<file path="config.mk">
export PLATFORM = ihp-sg13g2
export DESIGN_NAME = joy_cursor
export DESIGN_NICKNAME = d
export VERILOG_FILES = /design/src/rtl/joy_cursor.sv
export SDC_FILE = /design/constraint.sdc
export NUM_CORES = 1
export LEC_CHECK = 0
export BUFFER_PORTS_ARGS = -buffer_cell sg13g2_buf_4
export CAP_MARGIN = 30
export CORE_ASPECT_RATIO = 0.75
export CORE_UTILIZATION = 45
export DETAILED_ROUTE_END_ITERATION = 10
export PLACE_DENSITY = 0.71
export SETUP_SLACK_MARGIN = 0.2
export SYNTH_ARGS = -nofsm -noshare
export SYNTH_HDL_FRONTEND = slang
export SYNTH_SLANG_ARGS = --single-unit
</file>
<file path="constraint.sdc">
create_clock -name clk -period 1.7 [get_ports clk]
set_input_delay 0.17 -clock clk [delete_from_list [all_inputs] [get_ports clk]]
set_output_delay 0.17 -clock clk [all_outputs]
set_load 0.01 [all_outputs]
</file>
<file path="src/rtl/joy_cursor.sv">
// joy_cursor: joystick direction to bounded X/Y cursor with auto-repeat and idle recentre.
// Define JOY_WRAP_EN to make coordinates wrap at the bounds instead of saturating.
module joy_cursor #(
    parameter int W          = 8,
    parameter int X_MAX      = 159,
    parameter int Y_MAX      = 119,
    parameter int X_HOME     = 80,
    parameter int Y_HOME     = 60,
    parameter int REPEAT     = 4,
    parameter int IDLE_LIMIT = 16
) (
    input  logic         clk,
    input  logic         reset,
    input  logic         valid,
    input  logic [1:0]   dir,
    output logic [W-1:0] x,
    output logic [W-1:0] y,
    output logic         move,
    output logic         step,
    output logic         at_edge,
    output logic         timeout
);
    typedef enum logic {IDLE, HOLD} state_t;
    localparam int RW = REPEAT > 1 ? $clog2(REPEAT) : 1;
    localparam int IW = IDLE_LIMIT > 1 ? $clog2(IDLE_LIMIT) : 1;
    localparam logic [RW-1:0] RL = RW'(REPEAT - 1);
    localparam logic [IW-1:0] IL = IW'(IDLE_LIMIT - 1);
    localparam logic [W:0]    XM = (W+1)'(X_MAX);
    localparam logic [W:0]    YM = (W+1)'(Y_MAX);
    state_t        state, state_n;
    logic [1:0]    ldir, ldir_n;
    logic [RW-1:0] rep_cnt, rep_n;
    logic [IW-1:0] idle_cnt, idle_n;
    logic          homed, homed_n;
    logic [W-1:0]  x_n, y_n, cur, nv;
    logic          move_n, step_n, edge_n, to_n;
    logic          vert, inc, bound, blocked, attempt;
    logic [W:0]    lim, tgt;
    // Target is computed one bit wider so both overflow and underflow show up in tgt.
    always_comb begin
        vert  = ~dir[1];
        inc   = ~^dir;
        cur   = vert ? y : x;
        lim   = vert ? YM : XM;
        tgt   = inc ? {1'b0, cur} + 1'b1 : {1'b0, cur} - 1'b1;
        bound = inc ? tgt > lim : tgt[W];
`ifdef JOY_WRAP_EN
        nv      = bound ? (inc ? '0 : lim[W-1:0]) : tgt[W-1:0];
        blocked = 1'b0;
`else
        nv      = bound ? cur : tgt[W-1:0];
        blocked = bound;
`endif
    end
    always_comb begin
        state_n = state;
        ldir_n  = ldir;
        rep_n   = rep_cnt;
        idle_n  = idle_cnt;
        homed_n = homed;
        x_n     = x;
        y_n     = y;
        move_n  = move;
        step_n  = 1'b0;
        edge_n  = 1'b0;
        to_n    = 1'b0;
        attempt = state == IDLE ? valid : valid && (dir != ldir || rep_cnt == RL);
        if (state == IDLE) begin
            if (valid) begin
                state_n = HOLD;
                homed_n = 1'b0;
            end else if (!homed && IDLE_LIMIT != 0) begin
                idle_n = idle_cnt + 1'b1;
                if (idle_cnt == IL) begin
                    x_n     = W'(X_HOME);
                    y_n     = W'(Y_HOME);
                    to_n    = 1'b1;
                    homed_n = 1'b1;
                    idle_n  = '0;
                end
            end
        end else if (!valid) begin
            state_n = IDLE;
            idle_n  = '0;
        end else if (!attempt) begin
            rep_n = rep_cnt + 1'b1;
        end
        if (attempt) begin
            ldir_n = dir;
            rep_n  = '0;
            move_n = vert;
            x_n    = vert ? x : nv;
            y_n    = vert ? nv : y;
            step_n = !blocked;
            edge_n = blocked;
        end
    end
    always_ff @(posedge clk) begin
        if (reset) begin
            state    <= IDLE;
            ldir     <= '0;
            rep_cnt  <= '0;
            idle_cnt <= '0;
            homed    <= 1'b1;
            x        <= W'(X_HOME);
            y        <= W'(Y_HOME);
            move     <= 1'b0;
            step     <= 1'b0;
            at_edge  <= 1'b0;
            timeout  <= 1'b0;
        end else begin
            state    <= state_n;
            ldir     <= ldir_n;
            rep_cnt  <= rep_n;
            idle_cnt <= idle_n;
            homed    <= homed_n;
            x        <= x_n;
            y        <= y_n;
            move     <= move_n;
            step     <= step_n;
            at_edge  <= edge_n;
            timeout  <= to_n;
        end
    end
endmodule

</file>
### Word-level counts from Yosys, hierarchy flattened

Cells that the tools add are included.

| operators by class | value |
|---|---|
| add/subtract/negate cells | 4 |
| magnitude comparators | 1 |
| equality and inequality tests | 9 |
| multiplexer cells | 27 |
| bitwise operators | 3 |
| reduce and logical (&&, ||, !) cells | 12 |

Operators by type and width:

| operator | number |
|---|---|
| 2-to-1 mux 8 bit | 15 |
| 2-to-1 mux 4 bit | 5 |
| AND reduction 5 bit | 2 |
| adder 8 x 1 -> 9 bit (second input constant) | 1 |
| > comparator 9 x 8 -> 1 bit | 1 |
| 2-to-1 mux 9 bit | 1 |
| subtractor 8 x 1 -> 9 bit (second input constant) | 1 |
| 2-to-1 mux 1 bit | 6 |
| inequality test 2 x 1 -> 1 bit (second input constant) | 3 |
| inequality test 2 bit (second input constant) | 3 |
| adder 4 x 1 -> 4 bit (second input constant) | 1 |
| equality test 4 bit (second input constant) | 1 |
| AND reduction 2 bit | 2 |
| OR reduction 2 bit | 2 |
| OR reduction 4 bit | 1 |
| inverter 1 bit | 3 |
| adder 2 x 1 -> 2 bit (second input constant) | 1 |
| equality test 2 bit (second input constant) | 1 |
| inequality test 2 bit | 1 |
| nonzero test 2 bit | 1 |
| XNOR reduction 2 bit | 1 |
| logical AND 1 bit | 1 |
| zero test 1 bit | 1 |
| logical OR 1 bit | 1 |

| storage, ports and cells | value |
|---|---|
| register bits | 30 |
| input bits | 5 |
| output and inout port bits | 20 |
| logic and storage cells | 67 |

### Logic depth before layout (Yosys ltp)

Gate-level depths: netlist of the first run.

| depth | value |
|---|---|
| depth after elaboration | 8 |
| gate-level depth with buffers | 12 |
| depth with buffers taken out | 9 |

### Least setup slack after synthesis of the first run

No wires, ideal clock.

| timing path | value |
|---|---|
| path kind | reg2reg |
| start point | register y[1] |
| end point | register y[4] |
| library setup time | 0.123 ns |
| arrival | 1.516 ns |
| required time | 1.577 ns |
| path slack | 0.061 ns |
| cell stages (with the launch flop) | 12 |
| path buffers | 2 |
| clock period less this slack | 1.639 ns |
| cells stage by stage | dfrbpq_1 a21oi_1 nor3_1 a21o_1 buf_2 mux2_1 xor2_1 o21ai_1 buf_2 a221oi_1 mux2_1 a21oi_1 |

| between the ends | value |
|---|---|
| word-level cells in the longest chain between the ends | 8 |
| elaborated cells on any way between the ends | 9 |
| classes of those cells | add/sub: 2; order compare: 1; mux: 6 |

RTL lines:

| what | RTL line | text |
|---|---|---|
| from (decl) | 17 | `output logic [W-1:0] y,` |
| from (signal assigned) | 106 | `y <= W'(Y_HOME);` |
| from (signal assigned) | 118 | `y <= y_n;` |
| 2-to-1 mux 8 bit * | 43 | `cur = vert ? y : x;` |
| subtractor 8 x 1 -> 9 bit or adder 8 x 1 -> 9 bit (tied branches) | 45 | `tgt = inc ? {1'b0, cur} + 1'b1 : {1'b0, cur} - 1'b1;` |
| 2-to-1 mux 9 bit * | 45 |  |
| > comparator 9 x 8 -> 1 bit | 46 | `bound = inc ? tgt > lim : tgt[W];` |
| 2-to-1 mux 1 bit | 46 |  |
| 2-to-1 mux 8 bit * | 51 | `nv = bound ? cur : tgt[W-1:0];` |
| 2-to-1 mux 8 bit * | 93 | `y_n = vert ? nv : y;` |
| 2-to-1 mux 8 bit * | 88 | `if (attempt) begin` |

Mark *: on every way between the ends. The rest lies on a longest branch, timed or not. The select of a mux whose other input is x is not followed.
A chain may end at the register's enable or synchronous reset.

### Worst setup path in the final report of the first run

| timing path | value |
|---|---|
| start point | register x[2] |
| end point | register x[5] |

| between the ends | value |
|---|---|
| word-level cells in the longest chain between the ends | 8 |
| elaborated cells on any way between the ends | 9 |
| classes of those cells | add/sub: 2; order compare: 1; mux: 6 |

RTL lines:

| what | RTL line | text |
|---|---|---|
| from (decl) | 16 | `output logic [W-1:0] x,` |
| from (signal assigned) | 105 | `x <= W'(X_HOME);` |
| from (signal assigned) | 117 | `x <= x_n;` |
| 2-to-1 mux 8 bit * | 43 |  |
| subtractor 8 x 1 -> 9 bit or adder 8 x 1 -> 9 bit (tied branches) | 45 |  |
| 2-to-1 mux 9 bit * | 45 |  |
| > comparator 9 x 8 -> 1 bit | 46 |  |
| 2-to-1 mux 1 bit | 46 |  |
| 2-to-1 mux 8 bit * | 51 |  |
| 2-to-1 mux 8 bit * | 92 | `x_n = vert ? x : nv;` |
| 2-to-1 mux 8 bit * | 88 |  |

Marked as above.

==> summary.txt, run 1 <==
Clocking
  – Number of clock sinks: 30
  – Clock Latency Late Sink: 0.23 ns
  – CTS Buffer Depth: 2
  – Root Buffer: buf_4
  – Clock tree from TritonCTS: built
  – Worst-path clk slew: about 0.040 ns
  – TritonCTS buffer count: 9
  – Cts-stage hold buffer count: 0
  – H-tree lvl count: 3

Setup path
  – Worst EP required: 1.80 ns
  – Count of cells along the worst register-to-register path: 12
  – Type of destination of the critical path: flip-flop
  – Startpoint type of the worst setup path: flip-flop
  – Critical path start-end classification: flip-flop to flip-flop
  – Critical path data arrival time: ~1.8 ns
  – Register-to-register path setup slack: about 0.030 ns
  – Crit-path max cell delay: 0.19 ns
  – Cell type of the slowest stage on the worst timing path: dfrbpq_2
  – Maximum fanout along the worst path: 5
  – Critical Path Most Common Cell: buf_2
  – Series of cell instances along the critical path: mux2_2 -> nand4_1 -> nand2_2 -> buf_2 -> a21oi_2 -> nor4_2 -> buf_2 -> nand2_2 -> buf_2 -> a221oi_1 -> xnor2_1 -> o21ai_1

Drt
  – Remaining antenna violation count after routing: 0
  – Number of vias per cell after detailed routing: 5.56
  – Number of iterations in the first detailed-routing pass: 4
  – Number of DRC markers after the initial detailed-route iteration: ~160
  – Mean routed wirelength per cell: 21.5 µm
  – Count of vias placed by the detailed router: between 2000 and 2500
  – DRC violations left: 0
  – Routed wire length: about 9.0 mm

Power and ir drop
  – Peak ir drop on the vdd network: slightly below 9 mV
  – P per Cell Area: approximately 330 nW/µm²
  – Leakage power: just under 200 nW

Final layout
  – Area occupied by multi-input gates: ~2200 µm²
  – Number of nets at the end of the flow: approximately 420
  – Area occupied by registers: ~1500 µm²
  – Area growth syn-to-layout: 38.2%
  – Share of layout cells above drive strength 1: 0.217
  – Non-filler instance count after layout: about 420
  – Number of inserted diodes: 0
  – FILL cells: around 430

Placed design
  – IO Port Bufs: 24
  – Final GP Congestion: 0.486
  – Placed wire-length estimate after detailed placement: between 6 and 7 mm
  – Cell total after placement: approximately 380

Yosys
  – Number of cells produced by synthesis: 269
  – Synth top area share: 0.382
  – Mapped Avg Cell Area: 14.3 µm²
  – Post-synthesis cell area: 3850 µm²
  – Multiplexer area fraction after synthesis: 0.0387
  – Distinct cell type count of the synthesized netlist: 33
  – Ys flop type: dfrbpq_1
  – Yosys warning count: 1
  – Share of synthesized cell area in and, or, nand and nor gates: 0.284
  – XOR/XNOR share of the synthesized area: 0.0490
  – Synthesized flop and latch total: 30
  – Part of the Yosys area used for sequential elements: 0.382
  – Most frequent cell after synthesis: nand2_1
  – Compound-gate portion of the synthesized area: 0.180
  – Main area contributors after synthesis: dfrbpq_1, nand2_1, a21oi_1, o21ai_1, nor3_1
  – Ranking of synthesized cells by instance count: nand2_1, dfrbpq_1, a21oi_1
  – Largest area contributor in the synthesized netlist: dfrbpq_1
  – Combinational family with the most area after synthesis: simple AND/OR/NAND/NOR gates

Worst hold path
  – Min-Delay Path Class: primary input to flip-flop
  – Hold Path Cell Cnt: 2

Global route
  – Wire length of the first global-routing pass: approximately 14 mm
  – Total congestion overflow after global routing: 0
  – Via count of the first global-routing pass: about 2300
  – Largest net degree at the start of global routing: 9
  – Number of antenna violations at the first check in global routing: 0
  – GR Util All Layers: 0.0772

STA
  – Unrepaired setup endpoints after global routing: true
  – Final hold violations: 0
  – Number of max-slew violations in the final report: 0
  – Clock tree skew after final layout: just over 0.008 ns
  – Achievable frequency: approximately 600 MHz
  – Number of max-fanout violations in the final report: 0
  – Slew at the pin closest to its max-slew limit: approximately 0.27 ns
  – Final critical-path required period: roughly 1.7 ns
  – Share of the clock period used by the worst path: 0.982
  – Count of final setup violators: 0
  – Worst max-slew margin expressed relative to the limit: 0.894
  – Setup_tns: 0 ns

Floorplan
  – Well-Tap Cells: 0
  – Die Wd: 142 µm
  – Initial core utilization: 0.480
  – Y dimension of the die: around 120 µm
  – DIE AREA: 16300 µm²
  – Core box area: 8020 µm²
  – Number of top-level pins: 25
  – Cell Rows: 20

Outcome
  – Result of the run: finished clean

Flow run
  – Max-cap violations: 0
[state kept, by name (all words and copies together) (netlist names)]
register  cells
rep_cnt       2
state         1
timeout       1
step          1
ldir          2
move          1
idle_cnt      4
x             8
y             8
at_edge       1
homed         1
[stage by stage]
| stage | util | power (mW) | hold WS [ns] | setup slack [ns] | cell area, µm² |
|---|---|---|---|---|---|
| after floorplan | - | 1.17 | 0.286 | 0.117 | 4110 |
| after global placement | 0.596 | 1.27 | 0.294 | -0.231 | 4780 |
| after detailed placement | 0.596 | 1.27 | 0.303 | -0.212 | 4780 |
| after CTS | 0.644 | 1.72 | 0.0829 | 0.0674 | 5170 |
| after global routing | 0.663 | 1.83 | 0.0771 | -0.0510 | 5320 |
| final | 0.663 | 1.75 | 0.0876 | 0.0302 | 5320 |
[kinds of logic after synthesis]
group | count (synthesis)
and+or+nand+nor | 121
muxes | 8
other | 1
xor gates and xnor gates | 13
AOI/OAI and AO/OA | 67
DFF | 30
buffers and inverters | 29
[layout make-up]
cell class	count	area share
Tie cell	30	0.0409
Clock buffer	14	0.0314
Sequential cell	30	0.279
Inverter	16	0.0167
Timing Repair Buffer	118	0.213
Clock inverter	2	0.00205
Multi-Input combinational cell	209	0.417
[metal layers]
metal / wire length (µm) / GRT usage / vias to the layer above / part of all wire
Metal4: 273 / 0.00237 / 2 / 0.030
Metal1: - / - / 1244 / -
Metal2: 4500 / 0.181 / 1018 / 0.50
Metal3: 4220 / 0.132 / 64 / 0.47
Metal5: 2 / 0 / - / 0.00022
[cells in the final DEF, fill, tap and decap left out]
cell type  synthesis  layout
a21o_2             0       2
tiehi              1      30
nand3b_1           3       3
a21o_1             8       6
nor3_1            15      13
nor4_1             2       1
buf_8              0       4
a21oi_2            2      10
nor3_2             0       2
nand2_1           41      37
xor2_1             5       5
nor2_1            14      13
nor2b_1            1       1
a22oi_1            3       3
xnor2_1            8       8
dfrbpq_1          30      22
nand3_1            9       9
or4_1              3       3
nand2b_1           4       4
nand2_2            0       4
dfrbpq_2           0       8
nor2_2             1       2
and2_1             8       8
buf_2              5      17
o21ai_1           23      23
nor4_2             2       3
inv_1             16      17
buf_4              3      34
mux2_2             2       4
or2_1              3       3
a221oi_1           7       7
inv_2              0       1
mux2_1             6       4
buf_1              4      77
nand4_1           11      11
and4_1             1       1
and3_1             3       3
a21oi_1           24      16
[power breakdown]
| part | switching (mW) | internal (mW) |
|---|---|---|
| registers | 0.0156 | 0.972 |
| clock network | 0.195 | 0.230 |
| logic | 0.188 | 0.151 |
| total | 0.399 | 1.35 |
[final timing paths]
check / endpoint / start
max: x[5]$_SDFFE_PP0P_ / x[2]$_SDFFE_PP0P_
min reg2reg: ldir[0]$_SDFFE_PP0P_ / ldir[0]$_SDFFE_PP0P_
max reg2reg: x[5]$_SDFFE_PP0P_ / x[2]$_SDFFE_PP0P_
min: move$_SDFFE_PP0P_ / reset
[critical path: cells and delay by family, from the launching register on]
family / cells / cell delay, ns
AND/OR/NAND/NOR: 4 / 0.46
multiplexers: 1 / 0.15
buffers and inverters: 3 / 0.30
XOR/XNOR: 1 / 0.11
AO/OA/AOI/OAI: 3 / 0.32
flip-flops: 1 / 0.19
[repair_timing]
item	CTS	global route
endpoints found under the hold margin	0	0
pin swaps	25	27
endpoints found under the setup margin	18	18
setup buffers	18	9
resized for setup	17	19
Note: power is estimated with default switching activity, not from simulation.
==> inputs of run 2 (changes only) <==
--- a/config.mk
+++ b/config.mk
@@ -11,6 +11,7 @@
 export CORE_UTILIZATION = 45
 export DETAILED_ROUTE_END_ITERATION = 10
 export PLACE_DENSITY = 0.71
+export REMOVE_ABC_BUFFERS = 1
 export SETUP_SLACK_MARGIN = 0.2
 export SYNTH_ARGS = -nofsm -noshare
 export SYNTH_HDL_FRONTEND = slang
==> summary.txt, run 2 (same netlist as run 1, synthesis figures left out) <==
Global route
  – Via count of the first global-routing pass: 2236 (-4.6%)
  – Total congestion overflow after global routing: 0 (unchanged)
  – Number of antenna violations at the first check in global routing: 0 (unchanged)
  – Wire length of the first global-routing pass: 13.6 mm (-2.4%)
  – Largest net degree at the start of global routing: 9 (unchanged)
  – GR Util All Layers: 0.0762 (-0.00101)

Drt
  – Remaining antenna violation count after routing: 0 (unchanged)
  – Count of vias placed by the detailed router: 2420 (+4.0%)
  – Metal2 wire length: 4.33 mm (-3.7%)
  – Metal4 WL: 525 µm (+92%)
  – Number of iterations in the first detailed-routing pass: 4 (unchanged)
  – DRC violations left: 0 (unchanged)
  – Number of DRC markers after the initial detailed-route iteration: 159 (+1.3%)
  – Number of vias per cell after detailed routing: 5.87 (+5.7%)
  – Amount of wire on Metal3 after detailed routing: 4.10 mm (-2.8%)
  – Mean routed wirelength per cell: 21.7 µm (+1.3%)
  – Routed wire length: 8.96 mm (-0.40%)

Final layout
  – Area growth syn-to-layout: 36.1%
  – Commonest non-fill, non-tap cell in the layout: buf_1
  – Final core occ: 0.653 (-0.0102)
  – Most used cells in the layout excluding fill and tap cells: buf_1, nand2_1, buf_4, tiehi, o21ai_1
  – Area occupied by multi-input gates: 2200 µm² (-0.90%)
  – Number of nets at the end of the flow: 417 (-0.48%)
  – Area occupied by registers: 1490 µm² (+0.24%)
  – FILL cells: 412 (-3.7%)
  – Number of inserted diodes: 0 (unchanged)
  – Share of layout cells above drive strength 1: 0.204 (-0.0133)
  – Biggest registers after layout: x x8, y x8, idle_cnt x4

Clocking
  – Worst-path clk slew: 0.03 ns (about the same)
  – Number of clock sinks: 30 (unchanged)
  – TritonCTS buffer count: 9 (unchanged)
  – Clock Latency Late Sink: 0.23 ns (about the same)
  – Root Buffer: buf_4
  – Clock tree from TritonCTS: built
  – H-tree lvl count: 3 (unchanged)
  – CTS Buffer Depth: 2 (unchanged)

STA
  – Worst max-slew margin expressed relative to the limit: 0.869 (-0.0248)
  – Share of the clock period used by the worst path: 1.01 (+0.0293)
  – Clock tree skew after final layout: 0.00776 ns (-0.000402 ns)
  – Final critical-path required period: 1.72 ns (+0.0498 ns)
  – Setup_tns: -0.0393 ns (-0.0393 ns)
  – Final hold violations: 0 (unchanged)
  – Number of max-fanout violations in the final report: 0 (unchanged)
  – Min setup slack post-route: -0.0196 ns (-0.0498 ns)
  – Slew at the pin closest to its max-slew limit: 0.329 ns (+0.0623 ns)
  – Number of max-slew violations in the final report: 0 (unchanged)
  – Count of final setup violators: 4 (+4)
  – Unrepaired setup endpoints after global routing: true
  – Achievable frequency: 582 MHz (-2.9%)

Outcome
  – Failing checks: negative setup slack
  – Result of the run: complete, but fails checks

Power and ir drop
  – Share of power burned in registers: 0.581 (+0.017)
  – Peak ir drop on the vdd network: 7.18 mV (-17%)
  – Total net switching power: 0.384 mW (-3.7%)
  – P per Cell Area: 325 nW/µm² (-1.3%)
  – Leakage power: 204 nW (+3.9%)
  – Switching share of power: 0.226 (-0.00207)
  – Logic pwr share: 0.197 (+0.004)
  – Clock network fraction of design power: 0.222 (-0.021)
  – Internal power: 1.32 mW (-2.6%)

Placed design
  – IO Port Bufs: 24 (unchanged)
  – Placed wire-length estimate after detailed placement: 6.54 mm (about the same)
  – Final GP Congestion: 0.472 (-2.8%)

Floorplan
  – Cell Rows: 20 (unchanged)
  – Die Wd: 142 µm (unchanged)
  – DIE AREA: 16300 µm² (unchanged)
  – Core box area: 8020 µm² (unchanged)
  – Well-Tap Cells: 0 (unchanged)
  – Number of top-level pins: 25 (unchanged)
  – Y dimension of the die: 115 µm (unchanged)
  – Initial core utilization: 0.480 (unchanged)

Setup path
  – Type of destination of the critical path: flip-flop
  – Maximum fanout along the worst path: 8 (+3)
  – Worst EP required: 1.80 ns (about the same)
  – Series of cell instances along the critical path: a21oi_2 -> nor3_2 -> a21o_2 -> mux2_1 -> xor2_1 -> o21ai_1 -> buf_2 -> a21oi_2 -> buf_8 -> buf_1 -> nand3_1 -> o21ai_1
  – Cell type of the slowest stage on the worst timing path: o21ai_1
  – Crit-path max cell delay: 0.24 ns (+0.05 ns)
  – Startpoint type of the worst setup path: flip-flop
  – Critical path start-end classification: flip-flop to flip-flop
  – Register-to-register path setup slack: -0.02 ns (-0.05 ns)
  – Critical path data arrival time: 1.82 ns (+0.05 ns)

Worst hold path
  – Min-Delay Path Class: primary input to flip-flop

Flow run
  – Max-cap violations: 0 (unchanged)
[run 2: cell count changes in the layout (fill, tap and decap cells not counted), sizes merged]
cell / delta
buf: -7
[run 2: power by group through the flow]
stage	registers (mW)	logic, mW	clock network [mW]
after CTS	0.987	0.310	0.387
after floorplan	0.998	0.134	0
after detailed placement	0.995	0.279	0
after global placement	0.994	0.275	0
after global routing	0.991	0.361	0.423
final	0.989	0.335	0.378
[run 2: worst max-delay path, delay by kind of cell (launching register included)]
kind | cells | cell delay (ns)
AO/OA/AOI/OAI | 5 | 0.60
XOR/XNOR | 1 | 0.12
buffers and inverters | 3 | 0.32
flip-flops | 1 | 0.21
multiplexers | 1 | 0.18
AND/OR/NAND/NOR | 2 | 0.17
[run 2: cell type report]
cell class,count,area share
multi-input cells,209,0.419
flip-flops and latches,30,0.284
repair buffers,116,0.211
tie cells,30,0.0416
clock buffers,9,0.0249
inverters,16,0.0170
clock inverters,2,0.00208
[run 2: metal layers]
metal / share of wire / global-route usage / vias to the layer above
Metal1: - / - / 1229
Metal2: 0.48 / 0.190 / 1075
Metal3: 0.46 / 0.123 / 114
Metal4: 0.059 / 0.00178 / 2
Metal5: 0.00022 / 0 / -
[run 2: what timing repair did]
action | in CTS | in global routing
setup endpoints to repair | 18 | 18
setup buffers | 19 | 9
hold buffers | 0 | 0
gates resized for setup | 26 | 11
pin swaps | 26 | 22
[run 2: final timing paths]
kind | from | end | cells past startpoint
max | y[1]$_SDFFE_PP0P_ | y[0]$_SDFFE_PP0P_ | 12
min | reset | ldir[0]$_SDFFE_PP0P_ | 2
max reg2reg | y[1]$_SDFFE_PP0P_ | y[0]$_SDFFE_PP0P_ | 12
min reg2reg | move$_SDFFE_PP0P_ | move$_SDFFE_PP0P_ | 2
[run 2: stage by stage]
stage               cell area (µm²)  power [mW]  hold WS (ns)  instances  setup WS (ns)
global placement               4750        1.27         0.295        373         -0.138
detailed placement             4750        1.27         0.301        373         -0.149
floorplan                      3900        1.13         0.223        285        -0.0102
CTS                            5130        1.68        0.0946        403         0.0655
global route                   5240        1.78        0.0830        412         -0.135
finish                         5240        1.70         0.103        412        -0.0196
